## config.mk

```make
export PLATFORM = asap7
export DESIGN_NAME = inverse_arith_flat
export DESIGN_NICKNAME = d
export VERILOG_FILES = /design/src/rtl/arith_pkg.sv /design/src/rtl/inverse_arith_if.sv /design/src/rtl/inverse_arith_div_step.sv /design/src/rtl/inverse_arith.sv /design/src/flat_wrapper.sv
export SDC_FILE = /design/constraint.sdc
export NUM_CORES = 1
export LEC_CHECK = 0
export BUFFER_PORTS_ARGS = -buffer_cell BUFx2_ASAP7_75t_R
export CAP_MARGIN = 30
export CORE_ASPECT_RATIO = 0.6
export CORE_MARGIN = 2.5
export CORE_UTILIZATION = 55
export CORNER = TC
export DETAILED_ROUTE_END_ITERATION = 6
export PLACE_DENSITY_LB_ADDON = 0.25
export SLEW_MARGIN = 20
export SYNTH_ARGS = -nofsm -noshare
export SYNTH_HDL_FRONTEND = slang
export SYNTH_HIERARCHICAL = 1
export SYNTH_MINIMUM_KEEP_SIZE = 0
export SYNTH_SLANG_ARGS = --single-unit
```

## constraint.sdc

```tcl
# times in ps, capacitances in fF
create_clock -name clk -period 440 [get_ports clk]
set_input_delay 44 -clock clk [delete_from_list [all_inputs] [get_ports clk]]
set_output_delay 44 -clock clk [all_outputs]
set_load 2 [all_outputs]
```

## src/rtl/arith_pkg.sv

```systemverilog
// ---------------------------------------------------------------------------
// arith_pkg
// Shared definitions for the inverse-arithmetic unit.
//   state_t  : controller states IDLE / CALC / DONE
//   OPND_W   : operand / result width (16)
//   PROD_W   : dividend width (32)
//   ITER     : restoring-divide iterations, one quotient bit each (16)
//   CNT_W    : width of the iteration counter
//   QUOT_SAT : quotient returned on divide-by-zero or overflow
// ---------------------------------------------------------------------------
package arith_pkg;

    localparam int OPND_W = 16;
    localparam int PROD_W = 32;
    localparam int ITER   = 16;
    localparam int CNT_W  = $clog2(ITER);

    localparam logic [OPND_W-1:0] QUOT_SAT = 16'hFFFF;

    typedef enum logic [1:0] {
        IDLE = 2'd0,
        CALC = 2'd1,
        DONE = 2'd2
    } state_t;

endpackage

```

## src/rtl/inverse_arith_if.sv

```systemverilog
// ---------------------------------------------------------------------------
// inverse_arith_if
// Request / result bundle of the inverse-arithmetic unit.
//   start       : request pulse (master -> slave)
//   sum         : sum to invert (master -> slave)
//   product     : dividend (master -> slave)
//   b           : known operand, subtrahend / divisor (master -> slave)
//   diff        : sum - b (slave -> master)
//   quotient    : product / b (slave -> master)
//   remainder   : product mod b (slave -> master)
//   busy        : unit is not idle (slave -> master)
//   done        : one-cycle result-valid pulse (slave -> master)
//   div_by_zero : b was zero at capture (slave -> master)
//   overflow    : true quotient wider than 16 bits (slave -> master)
// ---------------------------------------------------------------------------
interface inverse_arith_if;
    import arith_pkg::*;

    logic                start;
    logic [OPND_W-1:0]   sum;
    logic [PROD_W-1:0]   product;
    logic [OPND_W-1:0]   b;
    logic [OPND_W-1:0]   diff;
    logic [OPND_W-1:0]   quotient;
    logic [OPND_W-1:0]   remainder;
    logic                busy;
    logic                done;
    logic                div_by_zero;
    logic                overflow;

    modport master (
        output start, sum, product, b,
        input  diff, quotient, remainder, busy, done, div_by_zero, overflow
    );

    modport slave (
        input  start, sum, product, b,
        output diff, quotient, remainder, busy, done, div_by_zero, overflow
    );

endinterface

```

## src/rtl/inverse_arith_div_step.sv

```systemverilog
// ---------------------------------------------------------------------------
// div_step
// One combinational restoring-division step: shift the next dividend bit into
// the partial remainder, trial-subtract the divisor, keep the difference when
// it is non-negative and report that as the quotient bit.
//   i_prem    : 17-bit partial remainder from the previous step
//   i_bit     : next dividend bit (MSB first)
//   i_divisor : divisor
//   o_prem    : updated 17-bit partial remainder
//   o_qbit    : quotient bit produced by this step
// ---------------------------------------------------------------------------
module div_step
    import arith_pkg::*;
(
    input  logic [OPND_W:0]   i_prem,
    input  logic              i_bit,
    input  logic [OPND_W-1:0] i_divisor,
    output logic [OPND_W:0]   o_prem,
    output logic              o_qbit
);

    logic [OPND_W:0]   w_shift;
    logic [OPND_W+1:0] w_trial;

    // The held remainder is always below the divisor, so its low 16 bits plus
    // the new dividend bit form the full 17-bit shifted value.
    assign w_shift = {i_prem[OPND_W-1:0], i_bit};

    // One extra bit so the sign of the trial subtraction is visible.
    assign w_trial = {1'b0, w_shift} - {2'b00, i_divisor};

    // i_prem[OPND_W] is never set while the remainder stays below the
    // divisor; if it were, the shifted value would certainly exceed it.
    assign o_qbit = i_prem[OPND_W] | ~w_trial[OPND_W+1];
    assign o_prem = o_qbit ? w_trial[OPND_W:0] : w_shift;

endmodule

```

## src/rtl/inverse_arith.sv

```systemverilog
// ---------------------------------------------------------------------------
// inverse_arith
// Recovers operand a from a registered sum (a = sum - b) and from a registered
// product (a = product / b, 16-iteration restoring divide, one bit per cycle).
// Divide-by-zero and quotient overflow are detected at capture and finish in
// a single cycle with a saturated quotient.
//   clk : rising-edge clock
//   rst : asynchronous active-high reset
//   bus : inverse_arith_if.slave (start/sum/product/b in; diff/quotient/
//         remainder/busy/done/div_by_zero/overflow out)
// Build option: INVERSE_ARITH_REMAINDER_EN -- when defined the remainder
// output is registered and driven; otherwise it is tied to zero.
// ---------------------------------------------------------------------------
module inverse_arith
    import arith_pkg::*;
(
    input  logic            clk,
    input  logic            rst,
    inverse_arith_if.slave  bus
);

    state_t              r_state;
    state_t              w_state_next;
    logic [CNT_W-1:0]    r_cnt;
    logic [OPND_W-1:0]   r_div;
    logic [OPND_W-1:0]   r_dlo;     // low dividend half, shifted out MSB first
    logic [OPND_W:0]     r_prem;    // 17-bit partial remainder
    logic [OPND_W-2:0]   r_qsh;     // quotient bits gathered so far
    logic [OPND_W-1:0]   r_diff;
    logic [OPND_W-1:0]   r_quot;
    logic                r_dbz;
    logic                r_ovf;
`ifdef INVERSE_ARITH_REMAINDER_EN
    logic [OPND_W-1:0]   r_rem;
`endif

    logic                w_capture;
    logic                w_zero;
    logic                w_big;
    logic                w_last;
    logic [OPND_W:0]     w_prem;
    logic                w_qbit;

    assign w_capture = (r_state == IDLE) && bus.start;
    assign w_zero    = (bus.b == '0);
    // With the high dividend half at or above the divisor the quotient
    // cannot fit in 16 bits.
    assign w_big     = (bus.product[PROD_W-1:OPND_W] >= bus.b);
    assign w_last    = (r_cnt == CNT_W'(ITER - 1));

    div_step u_div_step (
        .i_prem    (r_prem),
        .i_bit     (r_dlo[OPND_W-1]),
        .i_divisor (r_div),
        .o_prem    (w_prem),
        .o_qbit    (w_qbit)
    );

    // ---------------- state register ----------------
    always_ff @(posedge clk or posedge rst) begin
        if (rst) begin
            r_state <= IDLE;
        end else begin
            r_state <= w_state_next;
        end
    end

    // ---------------- next-state logic ----------------
    always_comb begin
        w_state_next = r_state;
        case (r_state)
            IDLE: begin
                if (bus.start) begin
                    if (w_zero || w_big) begin
                        w_state_next = DONE;
                    end else begin
                        w_state_next = CALC;
                    end
                end
            end
            CALC: begin
                if (w_last) begin
                    w_state_next = DONE;
                end
            end
            DONE:    w_state_next = IDLE;
            default: w_state_next = IDLE;
        endcase
    end

    // ---------------- datapath registers ----------------
    always_ff @(posedge clk or posedge rst) begin
        if (rst) begin
            r_cnt  <= '0;
            r_div  <= '0;
            r_dlo  <= '0;
            r_prem <= '0;
            r_qsh  <= '0;
            r_diff <= '0;
            r_quot <= '0;
            r_dbz  <= 1'b0;
            r_ovf  <= 1'b0;
`ifdef INVERSE_ARITH_REMAINDER_EN
            r_rem  <= '0;
`endif
        end else begin
            if (w_capture) begin
                r_diff <= bus.sum - bus.b;
                r_dbz  <= 1'b0;
                r_ovf  <= 1'b0;
                r_div  <= bus.b;
                r_dlo  <= bus.product[OPND_W-1:0];
                r_prem <= {1'b0, bus.product[PROD_W-1:OPND_W]};
                r_qsh  <= '0;
                r_cnt  <= '0;
                if (w_zero) begin
                    r_quot <= QUOT_SAT;
                    r_dbz  <= 1'b1;
`ifdef INVERSE_ARITH_REMAINDER_EN
                    r_rem  <= bus.product[OPND_W-1:0];
`endif
                end else if (w_big) begin
                    r_quot <= QUOT_SAT;
                    r_ovf  <= 1'b1;
`ifdef INVERSE_ARITH_REMAINDER_EN
                    r_rem  <= '0;
`endif
                end
            end else if (r_state == CALC) begin
                r_prem <= w_prem;
                r_dlo  <= {r_dlo[OPND_W-2:0], 1'b0};
                r_qsh  <= {r_qsh[OPND_W-3:0], w_qbit};
                r_cnt  <= r_cnt + CNT_W'(1);
                if (w_last) begin
                    r_quot <= {r_qsh, w_qbit};
`ifdef INVERSE_ARITH_REMAINDER_EN
                    r_rem  <= w_prem[OPND_W-1:0];
`endif
                end
            end
        end
    end

    // ---------------- outputs ----------------
    assign bus.busy        = (r_state != IDLE);
    assign bus.done        = (r_state == DONE);
    assign bus.diff        = r_diff;
    assign bus.quotient    = r_quot;
    assign bus.div_by_zero = r_dbz;
    assign bus.overflow    = r_ovf;
`ifdef INVERSE_ARITH_REMAINDER_EN
    assign bus.remainder   = r_rem;
`else
    assign bus.remainder   = '0;
`endif

endmodule

```

## src/flat_wrapper.sv

```systemverilog
// flat-port wrapper written by rule: the top's interface ports become plain ports
module inverse_arith_flat import arith_pkg::*;
  (clk, rst, bus_start, bus_sum, bus_product, bus_b, bus_diff, bus_quotient, bus_remainder, bus_busy, bus_done, bus_div_by_zero, bus_overflow);
  inverse_arith_if bus_i ();
  input  logic clk;
  input  logic rst;
  input wire logic [$bits(bus_i.start)-1:0] bus_start;
  input wire logic [$bits(bus_i.sum)-1:0] bus_sum;
  input wire logic [$bits(bus_i.product)-1:0] bus_product;
  input wire logic [$bits(bus_i.b)-1:0] bus_b;
  output wire logic [$bits(bus_i.diff)-1:0] bus_diff;
  output wire logic [$bits(bus_i.quotient)-1:0] bus_quotient;
  output wire logic [$bits(bus_i.remainder)-1:0] bus_remainder;
  output wire logic [$bits(bus_i.busy)-1:0] bus_busy;
  output wire logic [$bits(bus_i.done)-1:0] bus_done;
  output wire logic [$bits(bus_i.div_by_zero)-1:0] bus_div_by_zero;
  output wire logic [$bits(bus_i.overflow)-1:0] bus_overflow;
  assign bus_i.start = bus_start;
  assign bus_i.sum = bus_sum;
  assign bus_i.product = bus_product;
  assign bus_i.b = bus_b;
  assign bus_diff = bus_i.diff;
  assign bus_quotient = bus_i.quotient;
  assign bus_remainder = bus_i.remainder;
  assign bus_busy = bus_i.busy;
  assign bus_done = bus_i.done;
  assign bus_div_by_zero = bus_i.div_by_zero;
  assign bus_overflow = bus_i.overflow;
  inverse_arith u_core (.clk(clk), .rst(rst), .bus(bus_i));
endmodule
```

Yosys cells after proc, flatten, opt, wreduce, memory -nomap -nowiden
Cells that the tools add are included.
{"block": "word_totals", "output_inout_bits": 52, "regBits": 104}
{"block": "classes", "muxes": 21, "add_sub_neg": 3, "n_reduce_logical": 9, "bitwise": 2, "magnitude_cmp": 1, "eq_ne": 6}
{"op": "2-to-1 mux 16 bit", "count": 7}
{"op": "2-to-1 mux 17 bit", "count": 3}
{"op": "2-to-1 mux 15 bit", "count": 2}
{"op": "subtractor 17 x 16 -> 18 bit", "count": 1}
{"op": "greater-or-equal comparator 16 bit", "count": 1}
{"op": "logical NOT 16 bit", "count": 1}
{"op": "subtractor 16 bit", "count": 1}
{"op": "2-to-1 mux 4 bit", "count": 2}
{"op": "2-to-1 mux 2 bit", "count": 3}
{"op": "nonzero test 2 bit", "count": 3}
{"op": "adder 4 x 1 -> 4 bit, second input constant", "count": 1}
{"op": "== test 4 bit, second input constant", "count": 1}
{"op": "case mux 2 bit (2 select lines)", "count": 1}
{"op": "2-to-1 mux 1 bit", "count": 3}
{"op": "!= test 3 bit, second input constant", "count": 1}
{"op": "AND reduction 3 bit", "count": 1}
{"op": "== test 2 x 1 -> 1 bit, second input constant", "count": 1}
{"op": "== test 2 bit, second input constant", "count": 1}
{"op": "logical NOT 2 bit", "count": 1}
{"op": "!= test 2 x 1 -> 1 bit, second input constant", "count": 1}
{"op": "!= test 2 bit, second input constant", "count": 1}
{"op": "AND reduction 2 bit", "count": 1}
{"op": "logical AND 1 bit", "count": 1}
{"op": "logical OR 1 bit", "count": 1}
{"op": "other kinds (2)", "count": 2}

Depth between registers and ports, before layout
Gate-level depths: netlist of the first run.
{"block": "logic_depth", "word_depth": 6, "ltp_mapped": 12}

By module
Netlist of the first run, hierarchy kept.
{"module": "inverse_arith", "area_per_inst_um2": 88.778, "cells_per_inst": 625, "seq_area_each_um2": 39.424, "instances": 1}
{"module": "div_step", "area_per_inst_um2": 20.150, "cells_per_inst": 176, "seq_area_each_um2": 0.000, "instances": 1}

Least setup slack after synthesis of the first run
No wires, ideal clock.
{"block": "synth_path", "path_type": "register -> register", "from": "reg u_core.r_dlo[15]", "to": "reg u_core.r_prem[14]", "setup_slack_ps": 52.5, "path_buffers": 0, "t_arrival_ps": 366.2, "setup_time_ps": 21.3, "required_time_ps": 418.7, "path_stages_with_launch": 13, "path_cell_list": "DFFASRHQNx1 > INVx1 > INVx1 > AND2x2 > FAx1 > MAJx2 > OA211x2 > OA211x2 > OA211x2 > OA21x2 > OA21x2 > XNOR2x2 > AO221x1"}
{"block": "synth_via", "elab_chain_len": 6}
{"element": "start, declared", "line_no": "inverse_arith.sv:26", "text": "logic [OPND_W-1:0] r_dlo;"}
{"element": "start signal, assigned", "line_no": "inverse_arith.sv:112", "text": "r_dlo <= bus.product[OPND_W-1:0];"}
{"element": "start signal, assigned", "line_no": "inverse_arith.sv:131", "text": "r_dlo <= {r_dlo[OPND_W-2:0], 1'b0};"}
{"element": "subtractor 17 x 16 -> 18 bit (*)", "line_no": "inverse_arith_div_step.sv:30", "text": "assign w_trial = {1'b0, w_shift} - {2'b00, i_divisor};"}
{"element": "inverter 1 bit", "line_no": "inverse_arith_div_step.sv:34", "text": "assign o_qbit = i_prem[OPND_W] | ~w_trial[OPND_W+1];"}
{"element": "OR 1 bit", "line_no": "inverse_arith_div_step.sv:34"}
{"element": "2-to-1 mux 17 bit (*)", "line_no": "inverse_arith_div_step.sv:35", "text": "assign o_prem = o_qbit ? w_trial[OPND_W:0] : w_shift;"}
{"element": "net u_core.w_prem[14]", "line_no": "inverse_arith.sv:41", "text": "logic [OPND_W:0] w_prem;"}
{"element": "2-to-1 mux 17 bit (*)", "line_no": "inverse_arith.sv:129", "text": "end else if (r_state == CALC) begin"}
{"element": "2-to-1 mux 17 bit (*)", "line_no": "inverse_arith.sv:107", "text": "if (w_capture) begin"}
{"element": "end signal, assigned", "line_no": "inverse_arith.sv:113", "text": "r_prem <= {1'b0, bus.product[PROD_W-1:OPND_W]};"}
{"element": "end signal, assigned", "line_no": "inverse_arith.sv:130", "text": "r_prem <= w_prem;"}
{"element": "end, declared", "line_no": "inverse_arith.sv:27", "text": "logic [OPND_W:0] r_prem;"}
The timed path passes the listed nets; every way through them passes the cells marked *. The select of a mux whose other input is x is not followed.
A chain may end at the register's enable or synchronous reset.

Final worst setup path of the first run
Ends and elaborated chain as after synthesis.

==> qor.txt, run 1 <==
Post-synth top flop -> DFFASRHQNx1
crit-path max FO -> 4
Root Buffer -> BUFx4
Die Area -> 368 µm²
total gr overflow -> 0
fmax -> 2450 MHz
Inserted Diodes -> 0
number of buffers and inverters on the critical path -> 2
proportion of layout cells with a drive suffix above 1 -> 0.369
DP HPWL -> 1.98 mm
Via density -> 7.43
Yosys cell types -> 42
H-tree level count -> 3
Clock Pin Slew Worst Setup and Hold Paths -> 31 ps
vias in the first global route -> 6786
delay-heaviest family, CP -> compound AO/OA/AOI/OAI gates
Post-Syn Instances -> 801
DR iter-0 viols -> 222
CTS tree -> built
Syn Std Cell Area -> 109 µm²
max cap viols -> 0
Core Region -> 190 µm²
commonest non-fill, non-tap cell in the layout -> INVx1
area added between synthesis and finish -> 15.0%
critical path class -> reg2reg
DRC Markers -> 0
Final Critical Period -> 408 ps
most frequent cells in the layout -> 139 x INVx1, 133 x BUFx2, 104 x DFFASRHQNx1, 104 x TIEHIx1, 50 x XNOR2x2
Post-CTS Resized -> 0
worst skew pair latency -> 70 ps
routability cong. -> 0.592
PwrDens -> 14600 nW/µm²
Synth Warn # -> 34
Peak VDD IR -> 5.81 mV
non-filler cells, final -> 1107
Via Count -> 8225
antenna-violating nets left -> 0
CP startpoint kind -> flip-flop
CP endpoint kind -> flip-flop
Port Buf Inserts -> 102
CP Cell Sequence -> INVx1, INVx1, AND2x2, FAx1, MAJx2, OA211x2, OA211x2, OA211x2, OA21x2, OA21x2, XNOR2x2, AO221x1
Max Slew Vio Count -> 0
CP arrival -> 458 ps
final hold vios -> 0
clk_skew -> 5.71 ps
final core occ -> 0.657
clk sink count -> 104
Post-Syn Area per Cell -> 0.136 µm²
Starting Density -> 0.572
RSZ-0062 raised after global routing -> false
DIE WIDTH -> 23.2 µm
largest net degree at the start of global routing -> 108
GRT Util Overall -> 0.0845
row count -> 39
async set-reset flop share out of synthesis -> 1.00
global-route wire length before repair -> 3.92 mm
sequential element share of the synthesized area -> 0.362
slew of the pin with the lowest slew margin -> 189 ps
final period utilization -> 0.928
CTS Buffer Depth -> 2
status -> complete, no violations
routed wire length -> 2.62 mm
slowest CP cell -> DFFASRHQNx1
die height -> 15.9 µm
DP Cell Count -> 1060
Slowest Stage Delay on Critical Path -> 59 ps
total CTS buffers -> 9
routed length per placed instance -> 2.37 µm
IO Pins -> 119
Yosys reg bits -> 104
final setup fails -> 0
nets -> 1095
drt first pass iters -> 4
Slew Limit Headroom -> 0.409
CP Data Required Time -> 490 ps
Hold Crit Class -> in2reg
leakage power -> 85.1 nW
Final TNS setup -> 0 ps
most frequent CP cell -> OA211x2
## logic make-up after synthesis
| group | after synthesis | share of synthesized area |
|---|---|---|
| simple gates | 209 | 0.177 |
| compound gates | 202 | 0.232 |
| buf+inv | 192 | 0.0949 |
| flops | 104 | 0.362 |
| xor+xnor | 71 | 0.106 |
| fa+ha+maj | 21 | 0.0266 |
| other cells | 2 | 0.000803 |
## state kept, by name, summed over array words and instances (netlist names)
register / cells
u_core/r_qsh: 15
u_core/r_cnt: 4
u_core/bus.quotient: 16
u_core/r_prem: 17
u_core/bus.overflow: 1
u_core/r_dlo: 16
u_core/bus.diff: 16
u_core/bus.div_by_zero: 1
u_core/r_state: 2
u_core/r_div: 16
## worst paths after layout
kind                                   startpoint                      to  slack, ps  cells after the start
max                              u_core/r_dlo[15]       u_core/r_prem[14]         32                     12
min                               bus_product[20]        u_core/r_prem[4]          6                      2
max reg2reg                      u_core/r_dlo[15]       u_core/r_prem[14]         32                     12
min reg2reg                u_core/bus.div_by_zero  u_core/bus.div_by_zero         56                      1
max in group asynchronous                     rst      u_core/bus.diff[1]        321                      6
min in group asynchronous                     rst      u_core/bus.diff[0]         14                      4
## repair_timing
item                      in CTS  in global routing
hold buffers                  21                 10
hold endpoints to repair      21                 23
setup buffers                  0                  0
## worst register-to-register path, stage delays in order, from the launching register on
cell	delay, ps
DFFASRHQNx1	59
INVx1	19
INVx1	18
AND2x2	25
FAx1	24
MAJx2	37
OA211x2	35
OA211x2	40
OA211x2	35
OA21x2	24
OA21x2	23
XNOR2x2	28
AO221x1	23
## where the power goes
| group | switching, mW | leakage (nW) | internal [mW] |
|---|---|---|---|
| Clock | 0.0962 | 1.77 | 0.0497 |
| Sequential | 0.0556 | 18.4 | 0.421 |
| Combinational | 0.611 | 64.9 | 0.595 |
## final cells by class
class / instances / area [µm²]
clock buffers: 10 / 1.09
clock inverters: 4 / 0.379
fillers: 1047 / 65.3
inverters: 144 / 6.42
multi-input cells: 503 / 59.1
flip-flops and latches: 104 / 39.4
well taps: 78 / 2.27
tie cells: 120 / 5.25
repair buffers: 144 / 11.3
## synthesized netlist by cell type, drive strengths merged, types with 17 or more instances
master,number,area share
OAI21,23,0.025
MAJ,19,0.023
AOI22,18,0.024
OA21,36,0.034
AO221,38,0.051
INV,144,0.059
AND3,39,0.031
DFFASRHQN,104,0.36
OR3,25,0.020
AND2,46,0.037
BUF,48,0.036
XNOR2,63,0.094
NOR2,18,0.014
OR2,17,0.014
NAND2,49,0.044
AO21,25,0.020
OA211,22,0.024
## layer usage
layer  wire length [µm]  global-route usage
M7                    0                   0
M6                    0                   0
M4                  427              0.0432
M5                   98              0.0192
M2                 1060               0.220
M3                 1040               0.135
## per-stage QoR
step | power [mW] | setup WS (ps) | hold WS, ps | area [µm²]
after floorplan | 1.55 | 52.5 | 54.7 | 114
after global placement | 1.67 | 39.3 | 56.7 | 121
after detailed placement | 1.68 | 34.1 | 57.2 | 121
after CTS | 1.82 | 33.4 | 0.210 | 124
after global routing | 1.90 | 20.0 | 0.397 | 125
final | 1.83 | 31.7 | 5.58 | 125
No activity file was read; power rests on OpenSTA's default activity.
==> run 2: changes to the inputs <==
--- a/config.mk
+++ b/config.mk
@@ -11,6 +11,7 @@
 export CORE_MARGIN = 2.5
 export CORE_UTILIZATION = 55
 export CORNER = TC
+export CTS_BUF_LIST = BUFx4_ASAP7_75t_R
 export DETAILED_ROUTE_END_ITERATION = 6
 export PLACE_DENSITY_LB_ADDON = 0.25
 export SLEW_MARGIN = 20
==> constraint.sdc (replaced) <==
# times in ps, capacitances in fF
create_clock -name clk -period 490 [get_ports clk]
set_input_delay 49 -clock clk [delete_from_list [all_inputs] [get_ports clk]]
set_output_delay 49 -clock clk [all_outputs]
set_load 2 [all_outputs]
==> run 2 against run 1 <==
Combinational power down 12%; cell count down 0.90%; first-iteration DRC count down 2.3%; total power down 10%; register-to-register slack better by 39 ps; clock power down 6%; sequential power down 10%; non-clock buffer count down 12; global-route usage about the same.
==> qor.txt, run 2 (synthesis gave the netlist of run 1 again) <==
final period utilization -> 0.856
Via Count -> 8224
Max Slew Vio Count -> 0
M4 WL -> 432 µm
die height -> 15.9 µm
clk sink count -> 104
Slew Limit Headroom -> 0.367
worst skew pair latency -> 72 ps
RSZ-0062 raised after global routing -> false
part of the power in registers -> 0.261
CP startpoint kind -> flip-flop
most frequent cells in the layout -> 139 x INVx1, 125 x BUFx2, 104 x DFFASRHQNx1, 104 x TIEHIx1, 50 x XNOR2x2
Core Region -> 190 µm²
switching share of power -> 0.422
Reg2Reg Depth -> 11
total CTS buffers -> 9
DP HPWL -> 1.99 mm
Die Area -> 368 µm²
CP arrival -> 472 ps
drt first pass iters -> 4
global-route wire length before repair -> 3.91 mm
final core occ -> 0.654
Clock Pin Slew Worst Setup and Hold Paths -> 33 ps
routed length per placed instance -> 2.40 µm
Hold Crit Class -> in2reg
post-CTS setup buffer count -> 0
IO Pins -> 119
total gr overflow -> 0
final instance area -> 125 µm²
GRT Util Overall -> 0.0847
Inserted Diodes -> 0
vias in the first global route -> 6801
leakage power -> 84.1 nW
Starting Density -> 0.572
status -> complete, no violations
critical path class -> reg2reg
Pwr Total -> 1.64 mW
fmax -> 2380 MHz
H-tree level count -> 3
routability cong. -> 0.589
largest net degree at the start of global routing -> 108
CTS Buffer Depth -> 2
WL M3 -> 1.04 mm
DIE WIDTH -> 23.2 µm
antenna-violating nets left -> 0
CTS tree -> built
Final Critical Period -> 420 ps
row count -> 39
DRC Markers -> 0
slew of the pin with the lowest slew margin -> 203 ps
final hold vios -> 0
Int Power -> 947 µW
fillers -> 1026
nets -> 1083
clk_skew -> 5.68 ps
max cap viols -> 0
final setup fails -> 0
Gate power share -> 0.656
DP Area -> 121 µm²
CP endpoint kind -> flip-flop
DR iter-0 viols -> 217
PwrDens -> 13200 nW/µm²
hold-critical path depth -> 2
Port Buf Inserts -> 102
Clock Power Share -> 0.083
Biggest register -> u_core/r_prem
Hold Slack -> 4.57 ps
area added between synthesis and finish -> 14.3%
CP Data Required Time -> 542 ps
routed wire length -> 2.64 mm
M2 wire length -> 1.05 mm
crit-path max FO -> 17
Root Buffer -> BUFx4
Psw -> 691 µW
Final TNS setup -> 0 ps
Largest register FFs -> 17
commonest non-fill, non-tap cell in the layout -> INVx1
Via density -> 7.50
proportion of layout cells with a drive suffix above 1 -> 0.363
Peak VDD IR -> 5.23 mV
[run 2: final timing paths]
check                      slack (ps)                    from                      to
max                                70        u_core/r_prem[3]       u_core/r_prem[13]
min                                 5         bus_product[23]        u_core/r_prem[7]
max reg2reg                        70        u_core/r_prem[3]       u_core/r_prem[13]
min reg2reg                        56  u_core/bus.div_by_zero  u_core/bus.div_by_zero
max in group asynchronous         349                     rst         u_core/r_dlo[9]
min in group asynchronous          15                     rst  u_core/bus.quotient[3]
[run 2: metrics by stage]
stage,cells,setup WS [ps]
floorplan,919,102
global placement,1056,80.8
detailed placement,1058,73.6
CTS,1090,71.3
global route,1097,56.9
finish,1097,70.4
[run 2: what timing repair did]
item | CTS | global route
resized for setup | 0 | 0
hold buffers | 16 | 7
endpoints found under the hold margin | 28 | 7
[run 2: worst max-delay path, cell delays in order (launching register included)]
cell	delay, ps
DFFASRHQNx1	60
INVx1	28
XNOR2x1	31
OA211x2	40
OA31x2	34
OA211x2	39
OAI22x1	21
OA21x2	34
INVx4	27
AND2x2	33
XNOR2x2	28
AO221x1	23
[run 2: power groups by stage]
stage	Combinational (mW)	Sequential, mW	Clock (mW)
6_report	1.07	0.427	0.137
5_1_grt	1.12	0.432	0.144
4_1_cts	1.07	0.427	0.138
3_5_place_dp	1.06	0.435	0
2_1_floorplan	0.959	0.429	0
3_3_place_gp	1.05	0.434	0
[run 2: cell type report]
class | instances | area [µm²] | share of cell area
timing repair buffer | 132 | 10.3 | 0.0828
clock buffer | 9 | 0.919 | 0.00737
multi-input combinational | 503 | 59.1 | 0.474
tie | 120 | 5.25 | 0.0421
inverter | 144 | 6.42 | 0.0515
tap | 78 | 2.27 | 0.0183
sequential | 104 | 39.4 | 0.317
clock inverter | 7 | 0.889 | 0.00714
[run 2: per-layer routing]
layer / share of wire / GRT usage / vias up
M4: 0.16 / 0.0457 / 87
M3: 0.40 / 0.136 / 649
M2: 0.40 / 0.215 / 4524
M6: 0 / 0 / 0
M5: 0.040 / 0.0218 / 2
M7: 0 / 0 / -
M1: - / - / 2962
==> run 3: changes to the inputs <==
--- a/config.mk
+++ b/config.mk
@@ -11,7 +11,7 @@
 export CORE_MARGIN = 2.5
 export CORE_UTILIZATION = 55
 export CORNER = TC
-export CTS_BUF_LIST = BUFx4_ASAP7_75t_R
+export CTS_BUF_LIST = BUFx8_ASAP7_75t_R
 export DETAILED_ROUTE_END_ITERATION = 6
 export PLACE_DENSITY_LB_ADDON = 0.25
 export SLEW_MARGIN = 20
==> run 3 against run 2 <==
Total power rose by 1.9%; non-clock buffer count fell by 22; cell count fell by 2.0%; via count fell by 0.77%; combinational power barely moved; sequential cell count did not move; clock power rose by 23%; worst setup slack improved by 2.4 ps; cell area fell by 0.76%; count of clock-buffer cells in the layout did not move; first-iteration DRC count rose by 8.8%; sequential power barely moved.
==> qor.txt, run 3 (synthesis gave the netlist of run 1 again) <==
status -> complete, no violations
CP arrival -> 456 ps
Starting Density -> 0.572
Reg2Reg Depth -> 11
CTS Buffer Depth -> 2
most frequent cells in the layout -> 139 x INVx1, 104 x DFFASRHQNx1, 104 x TIEHIx1
PwrDens -> 13500 nW/µm²
GRT Util Overall -> 0.0840
DIE WIDTH -> 23.2 µm
critical path class -> reg2reg
CTS tree -> built
commonest non-fill, non-tap cell in the layout -> INVx1
slew of the pin with the lowest slew margin -> 202 ps
slowest CP cell -> DFFASRHQNx1
CP startpoint kind -> flip-flop
antenna-violating nets left -> 0
Peak VDD IR -> 5.10 mV
Via density -> 7.59
RSZ-0062 raised after global routing -> false
DR iter-0 viols -> 236
worst skew pair latency -> 58 ps
vias in the first global route -> 6729
Inserted Diodes -> 0
Slowest Stage Delay on Critical Path -> 56 ps
final period utilization -> 0.851
nets -> 1061
R2R Setup Slk -> 73 ps
Final Critical Period -> 417 ps
post-CTS setup buffer count -> 0
DRC Markers -> 0
RR Endpoint -> u_core/r_prem[13]
total gr overflow -> 0
final hold vios -> 0
area added between synthesis and finish -> 13.5%
IO Pins -> 119
CP Cell Sequence -> INVx1, XNOR2x1, OA211x2, OA31x2, OA211x2, OAI22x1, OA21x2, INVx4, AND2x2, XNOR2x2, AO221x1
CP endpoint kind -> flip-flop
routed length per placed instance -> 2.43 µm
final setup fails -> 0
row count -> 39
global-route wire length before repair -> 3.88 mm
Hold Crit Class -> in2async
total CTS buffers -> 9
Core Region -> 190 µm²
fmax -> 2400 MHz
clk_skew -> 4.23 ps
final instance area -> 124 µm²
drt first pass iters -> 5
max cap viols -> 0
Root Buffer -> BUFx8
Via Count -> 8161
die height -> 15.9 µm
crit path launch -> u_core/r_prem[3]
crit-path max FO -> 17
routability cong. -> 0.589
Worst Setup EP -> u_core/r_prem[13]
largest net degree at the start of global routing -> 108
DP Area -> 121 µm²
reg2reg start -> u_core/r_prem[3]
H-tree level count -> 3
DP HPWL -> 1.99 mm
proportion of layout cells with a drive suffix above 1 -> 0.349
fillers -> 1036
most frequent CP cell -> OA211x2
routed wire length -> 2.61 mm
Clock Pin Slew Worst Setup and Hold Paths -> 21 ps
Largest register FFs -> 17
Port Buf Inserts -> 102
Final TNS setup -> 0 ps
Slew Limit Headroom -> 0.369
Max Slew Vio Count -> 0
Biggest register -> u_core/r_prem
clk sink count -> 104
Die Area -> 368 µm²
leakage power -> 83.7 nW
CP Data Required Time -> 529 ps
[run 3: changes by cell type in the layout (fill, tap and decap cells not counted), sizes merged]
| cell | delta |
|---|---|
| BUF | -22 |
[run 3: worst min-delay path by stage]
stage                                start                     end  slack, ps  cells past startpoint
finish                                 rst  u_core/bus.quotient[3]         13                      3
global route                bus_product[0]         u_core/r_dlo[0]         11                      2
CTS                         bus_product[0]         u_core/r_dlo[0]         12                      2
detailed placement  u_core/bus.div_by_zero  u_core/bus.div_by_zero         58                      1
global placement    u_core/bus.div_by_zero  u_core/bus.div_by_zero         56                      1
floorplan           u_core/bus.div_by_zero  u_core/bus.div_by_zero         55                      1
[run 3: critical path, delay by kind of cell (launching register included)]
family / cells / cell delay, ps
xor+xnor: 2 / 59
buf+inv: 2 / 55
simple gates: 1 / 33
flops: 1 / 56
compound gates: 6 / 191
[run 3: metrics by stage]
step / total power [mW] / util / instances / setup slack [ps] / hold WS (ps)
after floorplan: 1.39 / - / 919 / 102 / 54.9
after global placement: 1.49 / 0.632 / 1056 / 80.8 / 56.5
after detailed placement: 1.50 / 0.636 / 1058 / 73.6 / 58.1
after CTS: 1.66 / 0.649 / 1075 / 74.8 / 11.6
after global routing: 1.73 / 0.649 / 1075 / 60.0 / 10.7
final: 1.67 / 0.649 / 1075 / 72.8 / 13.5
[run 3: power by group]
group	total, mW	internal (mW)	leakage, nW	switching, mW
clock	0.168	0.0712	2.96	0.0971
combinational	1.07	0.525	62.3	0.547
sequential	0.429	0.380	18.4	0.0492
total	1.67	0.976	83.7	0.694
[run 3: repair_timing]
item,CTS,global route
endpoints found under the hold margin,14,0
hold buffers,1,0
gates resized for setup,0,0
[run 3: area by class of cell]
class                           instances  area [µm²]  share of cell area
Multi-Input combinational cell        503        59.1               0.478
Inverter                              144        6.42              0.0519
Sequential cell                       104        39.4               0.319
Timing Repair Buffer                  110        8.70              0.0704
Tie cell                              120        5.25              0.0425
Tap cell                               78        2.27              0.0184
Clock buffer                            9        1.57              0.0127
Clock inverter                          7       0.889             0.00720
[run 3: per-layer routing]
layer / global-route usage / up-vias / routed length (µm)
M1: - / 2918 / -
M2: 0.214 / 4468 / 1030
M3: 0.134 / 679 / 1020
M4: 0.0461 / 90 / 445
M5: 0.0215 / 6 / 103
M6: 0 / 0 / 4
M7: 0 / - / 0
